**src/rtl/apb_timer.sv**
```systemverilog
`default_nettype none
// ============================================================================
// Module   : apb_timer
// Purpose  : APB slave timer/compare peripheral. A prescaled 32-bit
//            free-running counter raises a level interrupt when it matches
//            a compare value. Every transfer has one fixed wait state.
// Ports    : clk      - system clock, all state on the rising edge
//            rst_n    - synchronous active-low reset
//            PSEL     - slave select from the bus decoder
//            PENABLE  - APB access phase
//            PWRITE   - 1 = write, 0 = read
//            PADDR    - byte address, only [4:0] decoded
//            PWDATA   - write data
//            PREADY   - transfer complete (registered)
//            PRDATA   - read data (registered), valid with PREADY
//            PSLVERR  - error response, valid with PREADY
//            irq      - level interrupt, STATUS.MATCH & CTRL.IRQ_EN
// Map      : 0x00 CTRL {IRQ_EN, AUTO_RELOAD, EN}, 0x04 PRESC, 0x08 COUNT,
//            0x0C CMP, 0x10 STATUS {MATCH} (write-1-to-clear)
// Revision : 1.0 - initial release
// ============================================================================
module apb_timer #(
  parameter int PADDR_W = 12,
  parameter int PRESC_W = 16
) (
  input  logic               clk,
  input  logic               rst_n,
  input  logic               PSEL,
  input  logic               PENABLE,
  input  logic               PWRITE,
  input  logic [PADDR_W-1:0] PADDR,
  input  logic [31:0]        PWDATA,
  output logic               PREADY,
  output logic [31:0]        PRDATA,
  output logic               PSLVERR,
  output logic               irq
);

  localparam logic [4:0] c_OFF_CTRL   = 5'h00;
  localparam logic [4:0] c_OFF_PRESC  = 5'h04;
  localparam logic [4:0] c_OFF_COUNT  = 5'h08;
  localparam logic [4:0] c_OFF_CMP    = 5'h0C;
  localparam logic [4:0] c_OFF_STATUS = 5'h10;

  typedef enum logic [1:0] {
    ST_IDLE  = 2'd0,
    ST_WAIT  = 2'd1,
    ST_READY = 2'd2
  } state_t;

  state_t r_state;
  state_t w_state_nxt;

  // Bus-side output registers
  logic               r_pready;
  logic [31:0]        r_prdata;
  logic               r_pslverr;

  // Timer state
  logic [2:0]         r_ctrl;      // {IRQ_EN, AUTO_RELOAD, EN}
  logic [PRESC_W-1:0] r_presc;
  logic [PRESC_W-1:0] r_presc_cnt;
  logic [31:0]        r_count;
  logic [31:0]        r_cmp;
  logic               r_match;

  // Decode
  logic [4:0]         w_off;
  logic               w_addr_err;
  logic               w_commit;
  logic               w_wr_ctrl;
  logic               w_wr_presc;
  logic               w_wr_count;
  logic               w_wr_cmp;
  logic               w_wr_status;
  logic [31:0]        w_rdata;
  logic               w_tick;
  logic               w_hit;
  logic               w_unused;

  assign w_off      = PADDR[4:0];
  assign w_addr_err = (w_off[1:0] != 2'b00) || (w_off > c_OFF_STATUS);
  assign w_unused   = ^PADDR[PADDR_W-1:5];

  // ---------------------------------------------------------------------------
  // APB handshake FSM
  // ---------------------------------------------------------------------------
  always_ff @(posedge clk) begin
    if (!rst_n) begin
      r_state <= ST_IDLE;
    end else begin
      r_state <= w_state_nxt;
    end
  end

  always_comb begin
    w_state_nxt = r_state;
    case (r_state)
      ST_IDLE:  if (PSEL && !PENABLE) w_state_nxt = ST_WAIT;
      // A master that drops PSEL during the wait state abandons the transfer.
      ST_WAIT:  w_state_nxt = PSEL ? ST_READY : ST_IDLE;
      ST_READY: w_state_nxt = ST_IDLE;
      default:  w_state_nxt = ST_IDLE;
    endcase
  end

  // Writes commit on the edge that ends the READY cycle.
  assign w_commit    = (r_state == ST_READY) && PSEL && PENABLE && r_pready
                       && PWRITE && !w_addr_err;
  assign w_wr_ctrl   = w_commit && (w_off == c_OFF_CTRL);
  assign w_wr_presc  = w_commit && (w_off == c_OFF_PRESC);
  assign w_wr_count  = w_commit && (w_off == c_OFF_COUNT);
  assign w_wr_cmp    = w_commit && (w_off == c_OFF_CMP);
  assign w_wr_status = w_commit && (w_off == c_OFF_STATUS);

  always_comb begin
    w_rdata = 32'h0;
    if (!w_addr_err) begin
      case (w_off)
        c_OFF_CTRL:   w_rdata = {29'h0, r_ctrl};
        c_OFF_PRESC:  w_rdata = {{(32-PRESC_W){1'b0}}, r_presc};
        c_OFF_COUNT:  w_rdata = r_count;
        c_OFF_CMP:    w_rdata = r_cmp;
        c_OFF_STATUS: w_rdata = {31'h0, r_match};
        default:      w_rdata = 32'h0;
      endcase
    end
  end

  // Response is captured at the end of the wait state so that read data
  // reflects register contents as of the access cycle.
  always_ff @(posedge clk) begin
    if (!rst_n) begin
      r_pready  <= 1'b0;
      r_prdata  <= 32'h0;
      r_pslverr <= 1'b0;
    end else if ((r_state == ST_WAIT) && PSEL) begin
      r_pready  <= 1'b1;
      r_prdata  <= w_rdata;
      r_pslverr <= w_addr_err;
    end else begin
      r_pready  <= 1'b0;
      r_prdata  <= 32'h0;
      r_pslverr <= 1'b0;
    end
  end

  assign PREADY  = r_pready;
  assign PRDATA  = r_prdata;
  assign PSLVERR = r_pslverr;

  // ---------------------------------------------------------------------------
  // Prescaler and counter
  // ---------------------------------------------------------------------------
  assign w_tick = r_ctrl[0] && (r_presc_cnt == r_presc);
  // A software write to COUNT overrides the tick, including its match.
  assign w_hit  = w_tick && !w_wr_count && (r_count == r_cmp);

  always_ff @(posedge clk) begin
    if (!rst_n) begin
      r_ctrl      <= 3'b000;
      r_presc     <= '0;
      r_presc_cnt <= '0;
      r_count     <= 32'h0;
      r_cmp       <= 32'h0;
      r_match     <= 1'b0;
    end else begin
      if (w_wr_ctrl)  r_ctrl  <= PWDATA[2:0];
      if (w_wr_presc) r_presc <= PWDATA[PRESC_W-1:0];
      if (w_wr_cmp)   r_cmp   <= PWDATA;

      // Restart the prescale phase whenever the timebase or count is reloaded.
      if (!r_ctrl[0] || w_wr_presc || w_wr_count || w_tick) begin
        r_presc_cnt <= '0;
      end else begin
        r_presc_cnt <= r_presc_cnt + 1'b1;
      end

      if (w_wr_count) begin
        r_count <= PWDATA;
      end else if (w_tick) begin
        if (w_hit && r_ctrl[1]) r_count <= 32'h0;
        else                    r_count <= r_count + 32'h1;
      end

      // A new match wins over a simultaneous write-1-to-clear.
      if (w_hit) begin
        r_match <= 1'b1;
      end else if (w_wr_status && PWDATA[0]) begin
        r_match <= 1'b0;
      end
    end
  end

  assign irq = r_match & r_ctrl[2];

endmodule
`default_nettype wire

```
**config.mk**
```make
export PLATFORM = asap7
export DESIGN_NAME = apb_timer
export DESIGN_NICKNAME = d
export VERILOG_FILES = /design/src/rtl/apb_timer.sv
export SDC_FILE = /design/constraint.sdc
export NUM_CORES = 1
export LEC_CHECK = 0
export ABC_AREA = 1
export BUFFER_PORTS_ARGS = -buffer_cell BUFx3_ASAP7_75t_R
export CAP_MARGIN = 20
export CORE_MARGIN = 2.5
export CORE_UTILIZATION = 50
export CORNER = WC
export DETAILED_ROUTE_END_ITERATION = 7
export PLACE_DENSITY_LB_ADDON = 0.2
export SETUP_SLACK_MARGIN = 30.0
export SLEW_MARGIN = 20
export SYNTH_ARGS = -nofsm -noshare
export SYNTH_HDL_FRONTEND = slang
export SYNTH_SLANG_ARGS = --single-unit
```
**constraint.sdc**
```tcl
# times in ps, capacitances in fF
create_clock -name clk -period 465 [get_ports clk]
set_clock_uncertainty 15 [all_clocks]
set_input_delay 69.75 -clock clk [delete_from_list [all_inputs] [get_ports clk]]
set_output_delay 69.75 -clock clk [all_outputs]
set_load 5 [all_outputs]
```
== Yosys cells after proc, flatten, opt, wreduce, memory -nomap -nowiden ==
Cells that the tools add are included.

* Bits of input ports: 49
* Register bits after elaboration: 136
* Output and inout port bits: 35
* Logic and storage cells: 68

* $add $sub $neg: 2
* Bitwise operators: 3
* Multiplexer cells: 10
* Reductions and logical operators: 33
* Eq/ne operators: 9
* $lt $le $gt $ge: 1

{| class="wikitable"
|+ Operator list
! cell !! count
|-
| 32-bit one-hot mux with 5 select lines || 1
|-
| 32-bit 2-to-1 mux || 3
|-
| 32-bit by 1-bit adder with 32-bit output, second input constant || 1
|-
| 32-bit == test || 1
|-
| 1-bit logical AND || 17
|-
| 16-bit by 1-bit adder with 16-bit output, second input constant || 1
|-
| 16-bit == test || 1
|-
| 5-bit by 4-bit == test with 1-bit output, second input constant || 2
|-
| 2-bit nonzero test || 3
|-
| 5-bit by 3-bit == test with 1-bit output, second input constant || 1
|-
| 5-bit == test, second input constant || 1
|-
| 5-bit greater-than comparator, second input constant || 1
|-
| 5-bit logical NOT || 1
|-
| 1-bit logical NOT || 4
|-
| 1-bit logical OR || 4
|-
| 2-bit 2-to-1 mux || 2
|-
| 2-bit one-hot mux with 2 select lines || 1
|-
| 1-bit 2-to-1 mux || 3
|-
| 3-bit OR reduction || 1
|-
| 2-bit by 1-bit == test with 1-bit output, second input constant || 1
|-
| 2-bit == test, second input constant || 1
|-
| 2-bit logical NOT || 1
|-
| 2-bit != test, second input constant || 1
|-
| 1-bit NOT || 2
|-
| 3 further kinds || 3
|}

== Depth between registers and ports, before layout ==
Gate-level depths: netlist of run 1.

* Word-level depth: 14
* Mapped depth: 12
* Depth with buffers taken out: 11

== Worst setup path after synthesis of run 1 ==
No wires, ideal clock.

* Path kind: register to register
* From: reg r_presc_cnt[8]
* To: reg r_count[4]
* Data required time: 420.1 ps
* Library setup time: 29.9 ps
* Path buffers: 2
* Path slack: -1.1 ps
* Stages on the path, launching flop included: 12
* Arrival time: 421.2 ps
* Period minus slack after synthesis: 466.1 ps
* Cells stage by stage: DFFHQNx1 > XNOR2x2 > NAND2x1 > NOR2x1 > NAND2x1 > NOR2x1 > AO21x2 > INVx2 > BUFx12f > BUFx12f > AOI22x1 > AOI21x1

* Word-level cells in the longest chain between the ends: 8
* Elaborated cells between the ends (all ways): 9
* Those cells by class: 1 x eq/ne; 3 x mux; 5 x reduce/logical

{| class="wikitable"
|+ RTL lines
! element !! RTL line !! text
|-
| from (decl) || 62 || <nowiki>logic [PRESC_W-1:0] r_presc_cnt;</nowiki>
|-
| from (signal assigned) || 176 || <nowiki>r_presc_cnt <= r_presc_cnt + 1'b1;</nowiki>
|-
| 16-bit == test (*) || 155 || <nowiki>assign w_tick = r_ctrl[0] && (r_presc_cnt == r_presc);</nowiki>
|-
| 1-bit logical AND (*) || 155 ||
|-
| 1-bit logical AND (2 in series) || 157 || <nowiki>assign w_hit = w_tick && !w_wr_count && (r_count == r_cmp);</nowiki>
|-
| 1-bit logical AND || 182 || <nowiki>if (w_hit && r_ctrl[1]) r_count <= 32'h0;</nowiki>
|-
| 32-bit 2-to-1 mux || 182 ||
|-
| 32-bit 2-to-1 mux || 181 || <nowiki>end else if (w_tick) begin</nowiki>
|-
| 32-bit 2-to-1 mux || 179 || <nowiki>if (w_wr_count) begin</nowiki>
|-
| to (signal assigned) || 183 || <nowiki>else r_count <= r_count + 32'h1;</nowiki>
|-
| to (decl) || 63 || <nowiki>logic [31:0] r_count;</nowiki>
|}

Every way passes the cells marked *; elsewhere a longest branch is shown, timed or not. The select of a mux whose other input is x is not followed.
A chain may end at the register's enable or synchronous reset.

== Worst setup path after layout of run 1 ==
* From: reg r_presc[11]
* To: reg r_count[15]

* Word-level cells in the longest chain between the ends: 8
* Elaborated cells between the ends (all ways): 9
* Those cells by class: 1 x eq/ne; 3 x mux; 5 x reduce/logical

{| class="wikitable"
|+ RTL lines
! element !! RTL line !! text
|-
| from (decl) || 61 || <nowiki>logic [PRESC_W-1:0] r_presc;</nowiki>
|-
| from (signal assigned) || 169 || <nowiki>if (w_wr_presc) r_presc <= PWDATA[PRESC_W-1:0];</nowiki>
|-
| 16-bit == test (*) || 155 ||
|-
| 1-bit logical AND (*) || 155 ||
|-
| 1-bit logical AND (2 in series) || 157 ||
|-
| 1-bit logical AND || 182 ||
|-
| 32-bit 2-to-1 mux || 182 ||
|-
| 32-bit 2-to-1 mux || 181 ||
|-
| 32-bit 2-to-1 mux || 179 ||
|}

Marked as above.

==> flow_summary.ini, run 1 <==
[run_status]
outcome = finished clean

[critical_path]
r2r_start = r_presc[11]
cp-start-kind = flop
reg2reg_depth = 10
path_max_fanout = 11
path_class = reg -> reg
cp_slowest_cell = DFFHQNx1
arrival_ps = 542
crit_buf_inv = 2
r2r_slack_ps = 6
worstReg2RegEnd = r_count[15]
crit_required_ps = 548
cp-end-kind = flop
cp_top_family = compound AO/OA/AOI/OAI gates
max_stage_delay_ps = 88
path_cells = XNOR2x2 > NAND2x1 > NOR2x1 > NAND2x1 > NOR2x1 > AO21x2 > INVx4 > BUFx12f > AOI22x1 > AOI21x1

[timing]
holdWs_ps = 4.84
tightest_slew_ps = 138
rsz0062_at_grt = yes
drv_slew = 0
setup_violations = 0
max_clock_freq_mhz = 2180
fin_crit_sh = 0.988
relSlewSlack = 0.568
hold_viol = 0
fin_crit_ps = 459

[finish]
finalNonFillerCells = 1261
area_growth_pct = 23.7
fin_nets = 1189
insertedDiodeCount = 0
drive_gt1_frac = 0.448

[clock_network]
clk_path_buf_depth = 2
cts_root_buffer = BUFx4
cts_tree = built
cts_buffers = 17
clock_latency_ps = 126
clkTransAtPathRegs_ps = 23
htreeDepth = 4
clock_sinks = 136

[grt]
grt_max_degree = 37
grt.total_usage = 0.0722
grt_first_pass_wirelength_um = 3860
grt_pass1_vias = 7789
gr-total-overflow = 0

[placement]
placed_cells = 1142
dpl.hpwl_um = 1810
gp_congestion = 0.557
io_buffers = 76

[detailed_routing]
wl_m4_um = 196
firstDrtPassIters = 3
routedWlPerCell_um = 1.92
post_drt_via_cell_ratio = 6.64
wl_m2_um = 1010
antenna_left = 0
routed-wl-m3_um = 1150
wl_um = 2420
vias = 8377
route.detailed.drc = 0
dr.first_iter.drc_count = 146

[power_and_ir_drop]
switching_power_uw = 120
clkPwrFrac = 0.507
p_comb_frac = 0.049
p_per_area_mw_per_mm2 = 4320
ir_drop_uv = 2460
p_seq_frac = 0.444
switching_share = 0.195
p_int_uw = 494
p_leak_uw = 2.13

[synthesis]
post-synth-top-count-cell = DFFHQNx1
avgSynthCellArea_um2 = 0.127
synth_cells = 912
ys_seq_area_frac = 0.343
post_synth_most_frequent_cells = 136 x DFFHQNx1, 119 x INVx1, 103 x NAND2x1
synth_cell_types = 32
syn-cell-area_um2 = 115
ys_top_cells_by_area = DFFHQNx1 34%, NAND2x1 7.8%, XOR2x2 6.9%
syn_nets = 961
synth-seq-cells = 136
synth_flop_cell = DFFHQNx1
synth-async-reset-ratio = 0
yosysTopAreaCell = DFFHQNx1
yosys.area.top_type_share = 0.343
ys_warn_count = 1

[min_path]
hold-path-endpoint = PSLVERR
whs_path_depth = 4
hp-class = in -> reg
worstHoldStart = PADDR[4]

[die]
die-width_um = 20.2
rows = 55
start_util = 0.514
core-area_um2 = 225
fp.dieH_um = 20.2
dieArea_um2 = 408
pin_count = 84

[job]
cap_violations = 0
[worst max path at each step]
stage,slack (ps),depth (start not counted),endpoint,start
finish,6,10,r_count[15],r_presc[11]
CTS,3,10,r_count[19],r_presc[14]
floorplan,5,11,r_count[4],r_presc_cnt[8]
global placement,4,9,r_presc_cnt[14],r_presc[14]
detailed placement,3,9,r_presc_cnt[15],r_presc[14]
global route,-14,10,r_count[15],r_presc[14]
[cells in the final DEF (no fill, tap or decap), types with 3 or more instances in the layout]
cell      instances
DFFHQNx1        136
OR4x1             3
OA21x2           50
OR3x1             7
AO22x1           16
AND2x2           49
OAI21x1          18
BUFx24            3
AND4x1           11
AND3x1           39
AO21x1           15
BUFx6f           14
AOI21x1          50
BUFx4f            3
BUFx2           174
XOR2x2           50
NAND3x1           8
INVx3             3
XNOR2x2          16
INVx2             4
AOI22x1          30
BUFx3            83
OA211x2          25
OAI22x1          13
AOI211x1         11
NAND2x1         102
INVx1           116
NOR2x1           58
NOR2x2            5
BUFx10           21
[state kept, by name, summed over array words and instances (netlist names)]
| signal | count |
|---|---|
| r_presc_cnt | 16 |
| r_count | 32 |
| r_cmp | 32 |
| r_presc | 16 |
| r_ctrl | 3 |
| PSLVERR | 1 |
| PREADY | 1 |
| r_match | 1 |
| PRDATA | 32 |
| r_state | 2 |
[metal layers]
metal	vias up	share of wire	GRT usage
M1	3427	-	-
M2	4539	0.42	0.169
M3	359	0.48	0.142
M4	52	0.081	0.0234
M5	0	0.023	0.0163
M6	0	0	0
M7	-	0	0
[kinds of logic after synthesis]
logic type | share of synthesized area
simple gates | 0.230
compound gates | 0.241
buf+inv | 0.0939
flops | 0.343
xor+xnor | 0.0917
[worst min-delay path, cell delays in order]
cell	delay, ps
BUFx3	26
INVx2	16
OAI21x1	19
AND2x2	32
[per-stage QoR]
step                      instance area [µm²]   util  power [µW]  setup TNS, ps  worst slack (ps)
after floorplan                           116      -         292              0              5.43
after global placement                    129  0.576         304              0              4.23
after detailed placement                  129  0.576         304              0              2.70
after CTS                                 142  0.631         618              0              2.95
after global routing                      143  0.636         630           -362             -14.4
final                                     143  0.636         617              0              5.77
[area by class of cell]
class / count / area (µm²)
Fill cell: 1185 / 81.6
Tap cell: 110 / 3.21
Clock buffer: 28 / 5.83
Timing Repair Buffer: 275 / 23.0
Clock inverter: 2 / 0.146
Inverter: 122 / 5.47
Multi-Input combinational cell: 588 / 65.6
Sequential cell: 136 / 39.7
[power groups by stage]
stage / clock network, µW / logic, µW / registers [µW]
floorplan: 0 / 9.34 / 283
global placement: 0 / 20.7 / 283
detailed placement: 0 / 20.8 / 283
CTS: 316 / 28.7 / 274
global route: 325 / 31.5 / 274
finish: 313 / 30.1 / 274
[timing repair]
item,CTS,global route
resized for setup,12,5
setup buffers,5,2
setup endpoints to repair,54,60
gates cloned,2,0
hold buffers,69,9
pin swaps,14,4
endpoints found under the hold margin,87,9
No activity file was read; power rests on OpenSTA's default activity.
==> run 2, diff against run 1 <==
--- a/config.mk
+++ b/config.mk
@@ -8,10 +8,14 @@
 export ABC_AREA = 1
 export BUFFER_PORTS_ARGS = -buffer_cell BUFx3_ASAP7_75t_R
 export CAP_MARGIN = 20
+export CELL_PAD_IN_SITES_DETAIL_PLACEMENT = 0
+export CELL_PAD_IN_SITES_GLOBAL_PLACEMENT = 1
+export CORE_ASPECT_RATIO = 1.1
 export CORE_MARGIN = 2.5
-export CORE_UTILIZATION = 50
+export CORE_UTILIZATION = 43
 export CORNER = WC
 export DETAILED_ROUTE_END_ITERATION = 7
+export GPL_ROUTABILITY_DRIVEN = 0
 export PLACE_DENSITY_LB_ADDON = 0.2
 export SETUP_SLACK_MARGIN = 30.0
 export SLEW_MARGIN = 20
==> run 2 against run 1 <==
  * Via count fell by 2.5%
  * Clock power fell by 9.3%
  * Register-to-register slack got worse by 5 ps
  * Sequential share of layout area rose by 0.11 points
  * Worst setup slack got worse by 5.3 ps
  * Global-route usage fell by 0.59 points
  * Die area rose by 12%
  * Combinational power fell by 4%
  * Highest routed layer unchanged
==> flow_summary.ini, run 2 (synthesis gave the netlist of run 1 again) <==
[critical_path]
r2r_slack_ps = 0.5
endpoint = r_presc_cnt[13]
cp-end-kind = flop
reg2reg_depth = 10
cp-start-kind = flop
path_class = reg -> reg
path_max_fanout = 8
r2r_start = r_presc_cnt[1]
worstReg2RegEnd = r_presc_cnt[13]
crit_required_ps = 550
arrival_ps = 550
crit_start = r_presc_cnt[1]

[finish]
final_common_cell = BUFx2
insertedDiodeCount = 0
area_growth_pct = 23.2
fin_nets = 1183
drive_gt1_frac = 0.447
final_cell_mix = 170 x BUFx2, 136 x DFFHQNx1, 116 x INVx1
finalNonFillerCells = 1271

[job]
cap_violations = 0

[die]
start_util = 0.444
pin_count = 84
core-area_um2 = 260
dieArea_um2 = 458
fp.dieH_um = 22.2
die-width_um = 20.6
rows = 62

[detailed_routing]
vias = 8167
route.detailed.drc = 0
post_drt_via_cell_ratio = 6.43
firstDrtPassIters = 4
dr.first_iter.drc_count = 107
wl_um = 2480
routedWlPerCell_um = 1.95
antenna_left = 0

[timing]
tightest_slew_ps = 231
fin_crit_sh = 0.999
layout_setup_ws_ps = 0.484
rsz0062_at_grt = yes
drv_slew = 0
relSlewSlack = 0.278
max_clock_freq_mhz = 2150
setup_violations = 0
hold_viol = 0
fin_crit_ps = 465

[grt]
gr-total-overflow = 0
grt_pass1_vias = 7772
grt_first_pass_wirelength_um = 3920
grt.total_usage = 0.0663
grt_max_degree = 52

[clock_network]
cts_root_buffer = BUFx4
clk_path_buf_depth = 2
clock_sinks = 136
clock_latency_ps = 126
clkTransAtPathRegs_ps = 26
cts_tree = built
cts_buffers = 17
htreeDepth = 4

[power_and_ir_drop]
p_leak_uw = 2.12
p_per_area_mw_per_mm2 = 4120
ir_drop_uv = 2060

[placement]
io_buffers = 76
placed_cells = 1148
dpl.hpwl_um = 1890
pre_cts_ws_ps = -6.87

[min_path]
hp-class = in -> reg

[run_status]
outcome = finished clean
## run 2: cell types whose count changed in the layout (fill, tap and decap cells not counted), sizes merged
cell	previous run	this run
CKINVDC	0	1
INV	124	131
BUF	303	291
## run 2: stage by stage
stage               total power (µW)  TNS [ps]   util  instance area, µm²  hold WS (ps)
global route                     601      -497  0.547                 142        0.0550
finish                           587         0  0.547                 142          4.91
global placement                 303     -7.51  0.495                 129          86.7
CTS                              589     -1.47  0.545                 142          1.95
detailed placement               303     -13.3  0.495                 129          85.5
floorplan                        292         0      -                 116          60.1
## run 2: worst min path at each step
stage / start / end / slack (ps) / cells past startpoint
2_1_floorplan: PSEL / PREADY / 60 / 1
4_1_cts: PWDATA[6] / r_presc[6] / 2 / 3
3_3_place_gp: r_state[0] / PREADY / 87 / 2
3_5_place_dp: r_state[0] / PREADY / 86 / 2
5_1_grt: PWDATA[9] / r_presc[9] / 0.05 / 3
6_report: PWDATA[3] / r_presc[3] / 5 / 3
## run 2: area by class of cell
cell class / instances / area [µm²]
clock buffers: 22 / 4.40
clock inverters: 10 / 1.18
fillers: 1464 / 118
inverters: 122 / 5.45
multi-input cells: 588 / 65.6
flip-flops and latches: 136 / 39.7
well taps: 124 / 3.62
repair buffers: 269 / 22.4
## run 2: per-layer routing
metal / share of wire / global-route usage / routed length, µm
M5: 0.032 / 0.0189 / 78
M2: 0.41 / 0.143 / 1020
M7: 0 / 0 / 0
M6: 0 / 0 / 0
M4: 0.049 / 0.0154 / 122
M3: 0.51 / 0.142 / 1250
## run 2: critical path, cell delays in order (launching register included)
cell and delay (ps):
DFFHQNx1 85, XNOR2x2 61, NAND2x1 21, NOR2x1 22, NAND2x1 23, NOR2x1 26, AO21x2 55, BUFx6f 33
NOR2x2 38, OAI21x1 33, AOI21x1 23
## run 2: power breakdown
group / switching (µW) / total [µW] / internal [µW]
Combinational: 13.3 / 29.0 / 14.0
Clock: 120 / 284 / 164
Sequential: 0.0826 / 274 / 273
## run 2: timing repair
action	in CTS	in global routing
hold buffers	73	4
setup endpoints to repair	78	61
gates resized for setup	22	1
setup buffers	8	2
gates cloned	4	0
hold endpoints to repair	87	4
pin swaps	21	5
